**src/rtl/bip_pkg.sv**
```systemverilog
// rtl/bip_pkg.sv - shared encodings for the BIP run controller
package bip_pkg;

    localparam int DEF_ADDR_W = 11;
    localparam int DEF_DATA_W = 16;
    localparam int DEF_CNT_W  = 32;

    // Opcode occupies the top five bits of an instruction word
    localparam int OPC_HI = DEF_DATA_W - 1;
    localparam int OPC_LO = DEF_DATA_W - 5;
    localparam int OPC_W  = OPC_HI - OPC_LO + 1;

    localparam logic [OPC_W-1:0] OPC_HLT = 5'b00000;

    typedef enum logic [1:0] {
        CMD_LOAD  = 2'b00,
        CMD_RUN   = 2'b01,
        CMD_STEP  = 2'b10,
        CMD_ABORT = 2'b11
    } cmd_e;

    typedef enum logic [2:0] {
        ST_IDLE,
        ST_LOAD,
        ST_RUN,
        ST_STEP,
        ST_DONE
    } state_e;

endpackage

```
**src/rtl/bip_run_controller_if.sv**
```systemverilog
// rtl/bip_run_controller_if.sv - command, load stream, imem and core signals
interface bip_run_controller_if #(
    parameter int ADDR_W = 11,
    parameter int DATA_W = 16,
    parameter int CNT_W  = 32
);
    logic              cmd_valid;
    logic [1:0]        cmd_code;
    logic              cmd_ready;
    logic              load_valid;
    logic [DATA_W-1:0] load_data;
    logic              load_last;
    logic              load_ready;
    logic              imem_wr_en;
    logic [ADDR_W-1:0] imem_w_addr;
    logic [DATA_W-1:0] imem_w_data;
    logic [4:0]        opcode;
    logic              pc_en;
    logic              cpu_clr;
    logic              busy;
    logic              halted;
    logic              cmd_err;
    logic [ADDR_W:0]   prog_len;
    logic [CNT_W-1:0]  instr_count;

    // Host/core side
    modport master (
        output cmd_valid, cmd_code, load_valid, load_data, load_last, opcode,
        input  cmd_ready, load_ready, imem_wr_en, imem_w_addr, imem_w_data,
               pc_en, cpu_clr, busy, halted, cmd_err, prog_len, instr_count
    );

    // Controller side
    modport slave (
        input  cmd_valid, cmd_code, load_valid, load_data, load_last, opcode,
        output cmd_ready, load_ready, imem_wr_en, imem_w_addr, imem_w_data,
               pc_en, cpu_clr, busy, halted, cmd_err, prog_len, instr_count
    );
endinterface

```
**src/rtl/bip_load_ctrl.sv**
```systemverilog
// rtl/bip_load_ctrl.sv - program load write-address counter and length capture
module bip_load_ctrl #(
    parameter int ADDR_W = 11
) (
    input  logic              i_clk,
    input  logic              i_reset,
    input  logic              i_start,
    input  logic              i_active,
    input  logic              i_abort,
    input  logic              i_valid,
    input  logic              i_last,
    output logic              o_ready,
    output logic              o_wr_en,
    output logic [ADDR_W-1:0] o_w_addr,
    output logic              o_done,
    output logic [ADDR_W:0]   o_prog_len
);
    logic [ADDR_W:0] r_cnt;
    logic [ADDR_W:0] r_prog_len;
    logic            w_full;

    // An abort in the same cycle as a word drops that word
    assign o_ready    = i_active;
    assign o_wr_en    = i_active & i_valid & ~i_abort;
    assign o_w_addr   = r_cnt[ADDR_W-1:0];
    assign w_full     = &r_cnt[ADDR_W-1:0];
    assign o_done     = o_wr_en & (i_last | w_full);
    assign o_prog_len = r_prog_len;

    // Write address advances per word; length is latched when the load ends
    always_ff @(posedge i_clk or negedge i_reset) begin
        if (!i_reset) begin
            r_cnt      <= '0;
            r_prog_len <= '0;
        end else begin
            if (i_start) begin
                r_cnt <= '0;
            end else if (o_wr_en) begin
                r_cnt <= r_cnt + 1'b1;
            end
            if (o_done) begin
                r_prog_len <= r_cnt + 1'b1;
            end else if (i_active && i_abort) begin
                r_prog_len <= r_cnt;
            end
        end
    end
endmodule

```
**src/rtl/bip_run_controller.sv**
```systemverilog
// rtl/bip_run_controller.sv - load/run/step sequencer for the BIP core
module bip_run_controller
    import bip_pkg::*;
#(
    parameter int ADDR_W = DEF_ADDR_W,
    parameter int DATA_W = DEF_DATA_W,
    parameter int CNT_W  = DEF_CNT_W
) (
    input  logic                 i_clk,
    input  logic                 i_reset,
    bip_run_controller_if.slave  io_bus
);
    state_e           r_state;
    state_e           w_next;
    logic             r_cpu_clr;
    logic             r_run_pend;
    logic             r_cmd_err;
    logic [CNT_W-1:0] r_count;
    logic             w_clr_req;
    logic             w_run_pend_nxt;
    logic             w_err_set;
    logic             w_err_clr;
    logic             w_load_start;
    logic             w_pc_en;
    logic             w_abort;
    logic             w_hlt;
    logic             w_load_done;

    assign w_abort = io_bus.cmd_valid & (io_bus.cmd_code == CMD_ABORT);
    assign w_hlt   = (io_bus.opcode[OPC_W-1:0] == OPC_HLT);

    bip_load_ctrl #(.ADDR_W(ADDR_W)) u_load (
        .i_clk      (i_clk),
        .i_reset    (i_reset),
        .i_start    (w_load_start),
        .i_active   (r_state == ST_LOAD),
        .i_abort    (w_abort),
        .i_valid    (io_bus.load_valid),
        .i_last     (io_bus.load_last),
        .o_ready    (io_bus.load_ready),
        .o_wr_en    (io_bus.imem_wr_en),
        .o_w_addr   (io_bus.imem_w_addr),
        .o_done     (w_load_done),
        .o_prog_len (io_bus.prog_len)
    );

    // Next-state, pc_en and command legality
    always_comb begin
        w_next         = r_state;
        w_pc_en        = 1'b0;
        w_clr_req      = 1'b0;
        w_run_pend_nxt = 1'b0;
        w_err_set      = 1'b0;
        w_err_clr      = 1'b0;
        w_load_start   = 1'b0;
        case (r_state)
            ST_IDLE: begin
                if (io_bus.cmd_valid) begin
                    case (io_bus.cmd_code)
                        CMD_LOAD: begin
                            w_next       = ST_LOAD;
                            w_clr_req    = 1'b1;
                            w_err_clr    = 1'b1;
                            w_load_start = 1'b1;
                        end
                        CMD_RUN:  w_next = ST_RUN;
                        CMD_STEP: w_next = ST_STEP;
                        default:  w_next = ST_IDLE;
                    endcase
                end
            end
            ST_LOAD: begin
                if (w_abort) begin
                    w_next = ST_IDLE;
                end else begin
                    w_err_set = io_bus.cmd_valid;
                    if (w_load_done) begin
                        w_next = ST_IDLE;
                    end
                end
            end
            ST_RUN, ST_STEP: begin
                if (w_abort) begin
                    w_next = ST_IDLE;
                end else begin
                    w_err_set = io_bus.cmd_valid;
                    if (w_hlt) begin
                        w_next = ST_DONE;
                    end else begin
                        w_pc_en = 1'b1;
                        if (r_state == ST_STEP) begin
                            w_next = ST_IDLE;
                        end
                    end
                end
            end
            ST_DONE: begin
                // A restart holds DONE for the clear cycle so pc_en never meets cpu_clr
                if (r_run_pend) begin
                    if (w_abort) begin
                        w_next = ST_IDLE;
                    end else begin
                        w_err_set = io_bus.cmd_valid;
                        w_next    = ST_RUN;
                    end
                end else if (io_bus.cmd_valid) begin
                    case (io_bus.cmd_code)
                        CMD_LOAD: begin
                            w_next       = ST_LOAD;
                            w_clr_req    = 1'b1;
                            w_err_clr    = 1'b1;
                            w_load_start = 1'b1;
                        end
                        CMD_RUN: begin
                            w_clr_req      = 1'b1;
                            w_run_pend_nxt = 1'b1;
                        end
                        CMD_STEP: w_err_set = 1'b1;
                        default:  w_next    = ST_IDLE;
                    endcase
                end
            end
            default: w_next = ST_IDLE;
        endcase
    end

    // State, clear pulse, error flag and executed-instruction counter
    always_ff @(posedge i_clk or negedge i_reset) begin
        if (!i_reset) begin
            r_state    <= ST_IDLE;
            r_cpu_clr  <= 1'b0;
            r_run_pend <= 1'b0;
            r_cmd_err  <= 1'b0;
            r_count    <= '0;
        end else begin
            r_state    <= w_next;
            r_cpu_clr  <= w_clr_req;
            r_run_pend <= w_run_pend_nxt;
            if (w_err_clr) begin
                r_cmd_err <= 1'b0;
            end else if (w_err_set) begin
                r_cmd_err <= 1'b1;
            end
            if (r_cpu_clr) begin
                r_count <= '0;
            end else if (w_pc_en && !(&r_count)) begin
                r_count <= r_count + 1'b1;
            end
        end
    end

    assign io_bus.cmd_ready   = 1'b1;
    assign io_bus.imem_w_data = io_bus.load_data;
    assign io_bus.pc_en       = w_pc_en;
    assign io_bus.cpu_clr     = r_cpu_clr;
    assign io_bus.busy        = (r_state == ST_LOAD) || (r_state == ST_RUN) || (r_state == ST_STEP);
    assign io_bus.halted      = (r_state == ST_DONE);
    assign io_bus.cmd_err     = r_cmd_err;
    assign io_bus.instr_count = r_count;
endmodule

```
**src/flat_wrapper.sv**
```systemverilog
// flat-port wrapper written by rule: the top's interface ports become plain ports
module bip_run_controller_flat import bip_pkg::*;
#(
    parameter int ADDR_W = DEF_ADDR_W,
    parameter int DATA_W = DEF_DATA_W,
    parameter int CNT_W  = DEF_CNT_W
)
  (i_clk, i_reset, io_bus_cmd_valid, io_bus_cmd_code, io_bus_load_valid, io_bus_load_data, io_bus_load_last, io_bus_opcode, io_bus_cmd_ready, io_bus_load_ready, io_bus_imem_wr_en, io_bus_imem_w_addr, io_bus_imem_w_data, io_bus_pc_en, io_bus_cpu_clr, io_bus_busy, io_bus_halted, io_bus_cmd_err, io_bus_prog_len, io_bus_instr_count);
  bip_run_controller_if #(.ADDR_W(ADDR_W), .DATA_W(DATA_W), .CNT_W(CNT_W)) io_bus_i ();
  input  logic i_clk;
  input  logic i_reset;
  input wire logic [$bits(io_bus_i.cmd_valid)-1:0] io_bus_cmd_valid;
  input wire logic [$bits(io_bus_i.cmd_code)-1:0] io_bus_cmd_code;
  input wire logic [$bits(io_bus_i.load_valid)-1:0] io_bus_load_valid;
  input wire logic [$bits(io_bus_i.load_data)-1:0] io_bus_load_data;
  input wire logic [$bits(io_bus_i.load_last)-1:0] io_bus_load_last;
  input wire logic [$bits(io_bus_i.opcode)-1:0] io_bus_opcode;
  output wire logic [$bits(io_bus_i.cmd_ready)-1:0] io_bus_cmd_ready;
  output wire logic [$bits(io_bus_i.load_ready)-1:0] io_bus_load_ready;
  output wire logic [$bits(io_bus_i.imem_wr_en)-1:0] io_bus_imem_wr_en;
  output wire logic [$bits(io_bus_i.imem_w_addr)-1:0] io_bus_imem_w_addr;
  output wire logic [$bits(io_bus_i.imem_w_data)-1:0] io_bus_imem_w_data;
  output wire logic [$bits(io_bus_i.pc_en)-1:0] io_bus_pc_en;
  output wire logic [$bits(io_bus_i.cpu_clr)-1:0] io_bus_cpu_clr;
  output wire logic [$bits(io_bus_i.busy)-1:0] io_bus_busy;
  output wire logic [$bits(io_bus_i.halted)-1:0] io_bus_halted;
  output wire logic [$bits(io_bus_i.cmd_err)-1:0] io_bus_cmd_err;
  output wire logic [$bits(io_bus_i.prog_len)-1:0] io_bus_prog_len;
  output wire logic [$bits(io_bus_i.instr_count)-1:0] io_bus_instr_count;
  assign io_bus_i.cmd_valid = io_bus_cmd_valid;
  assign io_bus_i.cmd_code = io_bus_cmd_code;
  assign io_bus_i.load_valid = io_bus_load_valid;
  assign io_bus_i.load_data = io_bus_load_data;
  assign io_bus_i.load_last = io_bus_load_last;
  assign io_bus_i.opcode = io_bus_opcode;
  assign io_bus_cmd_ready = io_bus_i.cmd_ready;
  assign io_bus_load_ready = io_bus_i.load_ready;
  assign io_bus_imem_wr_en = io_bus_i.imem_wr_en;
  assign io_bus_imem_w_addr = io_bus_i.imem_w_addr;
  assign io_bus_imem_w_data = io_bus_i.imem_w_data;
  assign io_bus_pc_en = io_bus_i.pc_en;
  assign io_bus_cpu_clr = io_bus_i.cpu_clr;
  assign io_bus_busy = io_bus_i.busy;
  assign io_bus_halted = io_bus_i.halted;
  assign io_bus_cmd_err = io_bus_i.cmd_err;
  assign io_bus_prog_len = io_bus_i.prog_len;
  assign io_bus_instr_count = io_bus_i.instr_count;
  bip_run_controller #(.ADDR_W(ADDR_W), .DATA_W(DATA_W), .CNT_W(CNT_W)) u_core (.i_clk(i_clk), .i_reset(i_reset), .io_bus(io_bus_i));
endmodule
```
**config.mk**
```make
export PLATFORM = asap7
export DESIGN_NAME = bip_run_controller_flat
export DESIGN_NICKNAME = d
export VERILOG_FILES = /design/src/rtl/bip_pkg.sv /design/src/rtl/bip_run_controller_if.sv /design/src/rtl/bip_load_ctrl.sv /design/src/rtl/bip_run_controller.sv /design/src/flat_wrapper.sv
export SDC_FILE = /design/constraint.sdc
export NUM_CORES = 1
export LEC_CHECK = 0
export BUFFER_PORTS_ARGS = -buffer_cell BUFx2_ASAP7_75t_R
export CAP_MARGIN = 40
export CORE_AREA = 1.2 1.2 9.7 14.1
export CORNER = TC
export CTS_CLUSTER_DIAMETER = 50
export DETAILED_ROUTE_END_ITERATION = 8
export DIE_AREA = 0 0 10.9 15.3
export PLACE_DENSITY = 0.81
export SKIP_LAST_GASP = 1
export SYNTH_ARGS = -nofsm -noshare
export SYNTH_HDL_FRONTEND = slang
export SYNTH_HIERARCHICAL = 1
export SYNTH_MINIMUM_KEEP_SIZE = 0
export SYNTH_SLANG_ARGS = --single-unit
```
**constraint.sdc**
```tcl
# times in ps, capacitances in fF
create_clock -name i_clk -period 710 [get_ports i_clk]
set_input_delay 0 -clock i_clk [delete_from_list [all_inputs] [get_ports i_clk]]
set_output_delay 0 -clock i_clk [all_outputs]
set_load 3 [all_outputs]
```
======== After elaboration in Yosys (flattened, before gate mapping) ========
Index checks and enable logic that the tools add are counted.
storage, ports and cells
  flip-flop bits (word level) ............. 62
  bits of input ports ..................... 28
  output and inout port bits .............. 79
  word-level logic and storage cells ...... 86
operators by class
  $add $sub $neg .......................... 2
  equal/unequal tests ..................... 12
  mux-type cells .......................... 40
  bitwise logic cells ..................... 6
  reduce and logical (&&, ||, !) cells .... 19
operators with widths
  operator               count
  $mux 32                2
  $mux 12                4
  $add 32x1->32 const B  1
  $reduce_and 32->1      1
  $mux 3                 8
  $mux 1                 19
  $add 12x1->12 const B  1
  $pmux 3 s4             1
  $reduce_and 11->1      1
  $reduce_bool 2->1      4
  $eq 3x2->1 const B     2
  $ne 3x2->1 const B     2
  $pmux 1 s2             3
  $pmux 2 s3             1
  $pmux 3 s2             1
  $reduce_or 2->1        3
  $logic_not 5->1        1
  $reduce_and 5->1       1
  $and 1x1->1            4
  $eq 2x2->1 const B     2
  $ne 4x2->1 const B     1
  $eq 3x1->1 const B     1
  $eq 3x3->1 const B     1
  $logic_not 3->1        1
  other kinds (11)       13

======== Longest topological paths before layout ========
  depth in word-level cells ............... 8
  gate-level depth with buffers ........... 12
  mapped depth without buffers ............ 10

======== By module ========
Netlist, hierarchy kept.
modules (own cells, without submodules)
  module              times used  cells each  area an instance (µm²)
  bip_run_controller  1           275         36.756
  bip_load_ctrl       1           182         24.567

======== Least setup slack after synthesis ========
OpenSTA, ideal clock, no wires.
  path type ............................... reg2reg
  from .................................... reg u_core.r_state[0]
  to ...................................... reg u_core.r_state[0]
  arrival ................................. 342.1 ps
  required time ........................... 688.4 ps
  path slack .............................. 346.2 ps
  stages on the path, launching flop included .. 13
  path buffers ............................ 2
  path through ............................ DFFASRHQNx1 INVx1 AND3x1 BUFx2 INVx1 OR3x1 BUFx2 OR2x2 INVx1 INVx1 AO32x1 AOI21x1 AO32x1
on the way
  word-level cells in the longest chain between the ends .. 6
RTL lines
  item                        RTL line                   source
  from (decl)                 bip_run_controller.sv:13   state_e r_state;
  from (signal assigned)      bip_run_controller.sv:136  r_state <= w_next;
  $eq 3x1->1                  bip_run_controller.sv:36   .i_active (r_state == ST_LOAD),
  $and 1x1->1 (2 in series)   bip_load_ctrl.sv:24        assign o_wr_en = i_active & i_valid & ~i_abort;
  $and 1x1->1                 bip_load_ctrl.sv:27        assign o_done = o_wr_en & (i_last | w_full);
  via u_core.w_load_done      bip_run_controller.sv:27   logic w_load_done;
  $ne 3x1->1 (no line)        n/a
  $reduce_and 5->1 (no line)  n/a
The timed path passes the listed nets, and every way through them passes these cells.
A chain may end at the register's enable or synchronous reset.

======== Worst setup path after layout ========
  from .................................... reg u_core.r_state[2]
  to ...................................... reg u_core.r_state[0]
The elaborated chain is that of the path after synthesis.

==> out/qor.csv <==
stage,metric,value,unit
synthesis,Synth Register Bits,62,
synthesis,"area leader, netlist",DFFASRHQNx1,
global_routing,first-pass GRT wire length,2136,um
worst_setup_path,CP max FO,30,
global_routing,largest net degree at the start of global routing,43,
clock_network,Worst-path clk slew,20,ps
synthesis,Syn Inst Count,457,
timing,Max Slew Vio Count,0,
power,combinational power share,0.423,
clock_network,TritonCTS clock tree,done,
floorplan,DIE WIDTH,10.90,um
global_routing,GRT Overall Usage,0.09738,
floorplan,initial core utilization,0.5736,
worst_hold_path,Hold Crit Class,input port to output port,
timing,Tmin final,412.2,ps
clock_network,root buf cell,BUFx4,
worst_setup_path,reg2reg path depth,10,
finish,share of post-route cells with drive strength above 1,0.3188,
synthesis,post-synth cell types,44,
routing,Via-to-Cell Ratio,7.100,
global_routing,grt total ovfl,0,
placement,dpl cells,635,
timing,setup tns final,0,ps
power,Reg power frac,0.346,
worst_setup_path,Critical Path AT,455,ps
power,P per Cell Area,5182,nW/um^2
power,Max VDD drop,0.001636,V
synthesis,"Async S/R FF share, synth",1.000,
routing,WL final,1329,um
timing,count of final setup violators,0,
clock_network,H-tree depth,3,
synthesis,"top cells by area, synth","DFFASRHQNx1 (38%), INVx1 (5.4%), BUFx2 (5.1%), OR4x1 (4.2%), OR3x1 (3.4%)",
placement,RD Place Congestion,0.5828,
routing,routed wire length per instance,1.990,um
floorplan,Core ar.,106.9,um^2
finish,nets,597,
worst_setup_path,required time worst endpoint,753,ps
clock_network,Worst-Skew Late Latency,62,ps
power,LEAKAGE,51.30,nW
routing,Routed Antenna Nets,0,
routing,drc violations,0,
finish,register area,23.50,um^2
timing,fin crit share,0.5805,
synthesis,Yosys top cell area share,0.3833,
floorplan,# IOs,107,
finish,diode count,0,
global_routing,vias in the first global route,4367,
routing,via count,4743,
synthesis,most used flip-flop cell after synthesis,DFFASRHQNx1,
placement,Final HPWL DP,1008,um
routing,initial DRC count,99,
worst_setup_path,CP Class,flop to flop,
timing,worst slew pin tran,173.0,ps
timing,RSZ-0062 raised after global routing,no,
worst_hold_path,worst hold stages,0,
flow_run,maxcap violations,0,
clock_network,CTS buffer count,9,
floorplan,Die Y-Extent,15.30,um
power,sw power,152.4,uW
timing,fmax,2426,MHz
floorplan,# rows,47,
routing,detailed-routing iteration count for the pre-antenna-repair pass,4,
clock_network,number of clock sinks,62,
timing,clk_skew,5.015,ps
timing,Hold Fails Final Rpt,0,
run_status,status,"finished, final reports clean",
worst_setup_path,startpoint types,flop,
timing,relative slew slack,0.4594,
clock_network,deepest clock path buffer count,2,
finish,Synth-to-Final Area Change,16.29,%
placement,PortBufs,73,
floorplan,Die ar.,166.8,um^2
power,Pint,217.1,uW
synthesis,synth warn,34,
synthesis,Synth top cells by count,"INVx1 (76), DFFASRHQNx1 (62), BUFx2 (43), OR4x1 (25), OR3x1 (24)",
clock_network,# resized after CTS,0,
power,switching share of total power,0.4124,
synthesis,"Seq/Total Area, Yosys",0.3833,
synthesis,"Avg Cell Area, Syn",0.1342,um^2
finish,final cell count without fillers,668,
worst_setup_path,Worst setup EP type,flop,
synthesis,area of the mapped netlist,61.32,um^2
placement,dpl cell area,68.13,um^2
synthesis,dominant cell by count in the synthesized netlist,INVx1,
finish,area of the multi-input gates,29.82,um^2
finish,post-route cell area,71.31,um^2
power,clock share of power,0.232,
finish,fill cell count,589,
==> per-layer routing <==
metal / routed length (um) / vias up / global-route usage
M2: 418 / 2572 / 0.1833
M1: - / 1731 / -
M5: 39 / 6 / 0.02912
M6: 0 / 0 / 0.001126
M4: 112 / 78 / 0.02246
M3: 758 / 356 / 0.2313
M7: 0 / - / 0
==> repair_timing <==
| action | 4_1_cts | 5_1_grt |
|---|---|---|
| hold buffers | 16 | 1 |
| setup buffers | 0 | 0 |
| endpoints found under the hold margin | 29 | 1 |
==> area by class of cell <==
type | count | area share
tap | 94 | 0.03844
clock inverter | 1 | 0.001227
timing repair buffer | 93 | 0.1006
clock buffer | 15 | 0.02597
tie | 63 | 0.03864
sequential | 62 | 0.3296
multi-input combinational | 263 | 0.4181
inverter | 77 | 0.04743
==> sequential cells by signal (all words and copies together) (netlist names) <==
signal and flops:
u_core/u_load/o_prog_len 12, u_core/r_run_pend 1, u_core/io_bus.cpu_clr 1, u_core/io_bus.cmd_err 1
u_core/r_state 3, u_core/u_load/r_cnt 12, u_core/io_bus.instr_count 32
==> cells by family (layout without fill, tap and decap cells) <==
family,count (synthesis),after routing,share of synthesized area
other,2,63,0.001427
buffers and inverters,130,186,0.1291
flip-flops,62,62,0.3833
AO/OA/AOI/OAI,88,88,0.1976
AND/OR/NAND/NOR,168,168,0.2701
XOR/XNOR,7,7,0.01854
==> final timing paths <==
path / to / start / slack (ps)
worst max-delay path: u_core/r_state[0] / u_core/r_state[2] / 298
worst min-delay path: io_bus_imem_w_data[11] / io_bus_load_data[11] / 0.06
worst max register to register: u_core/r_state[0] / u_core/r_state[2] / 298
worst min register to register: u_core/io_bus.cmd_err / u_core/io_bus.cmd_err / 60
max in group asynchronous: u_core/io_bus.instr_count[26] / i_reset / 652
min in group asynchronous: u_core/io_bus.instr_count[3] / i_reset / 12
==> through the flow <==
stage | setup slack (ps) | utilization | total power [mW] | hold slack, ps
floorplan | 346.2 | - | 0.2591 | -21.16
global placement | 315.6 | 0.6333 | 0.2816 | 0.06169
detailed placement | 307.3 | 0.6373 | 0.2841 | 0.06169
CTS | 304.0 | 0.6664 | 0.3707 | 0.06169
global route | 288.3 | 0.6671 | 0.3827 | 0.06925
finish | 297.8 | 0.6671 | 0.3695 | 0.06043
==> worst max-delay path, cell delays in order, from the launching register on <==
cell,delay [ps]
DFFASRHQNx1,84
AND3x1,62
INVx1,29
OR3x1,33
BUFx3,48
OR2x2,37
INVx1,9
INVx1,10
AO32x1,31
AOI21x1,20
AO32x1,27
==> layout by cell type, fill, tap and decap left out, drive strengths merged, types with 14 or more instances in the layout <==
cell type,n
INV,78
OR5,14
AND3,32
NOR2,18
OR3,24
OR4,28
AO21,22
NAND2,16
BUF,108
DFFASRHQN,62
TIEHI,63
==> power groups by stage <==
stage	registers, mW	logic, mW	clock network, mW
after floorplan	0.119	0.140	0
after global placement	0.129	0.152	0
after detailed placement	0.130	0.154	0
after CTS	0.128	0.157	0.0864
after global routing	0.129	0.164	0.0899
final	0.128	0.156	0.0856
Power figures use the tool's default switching activity.
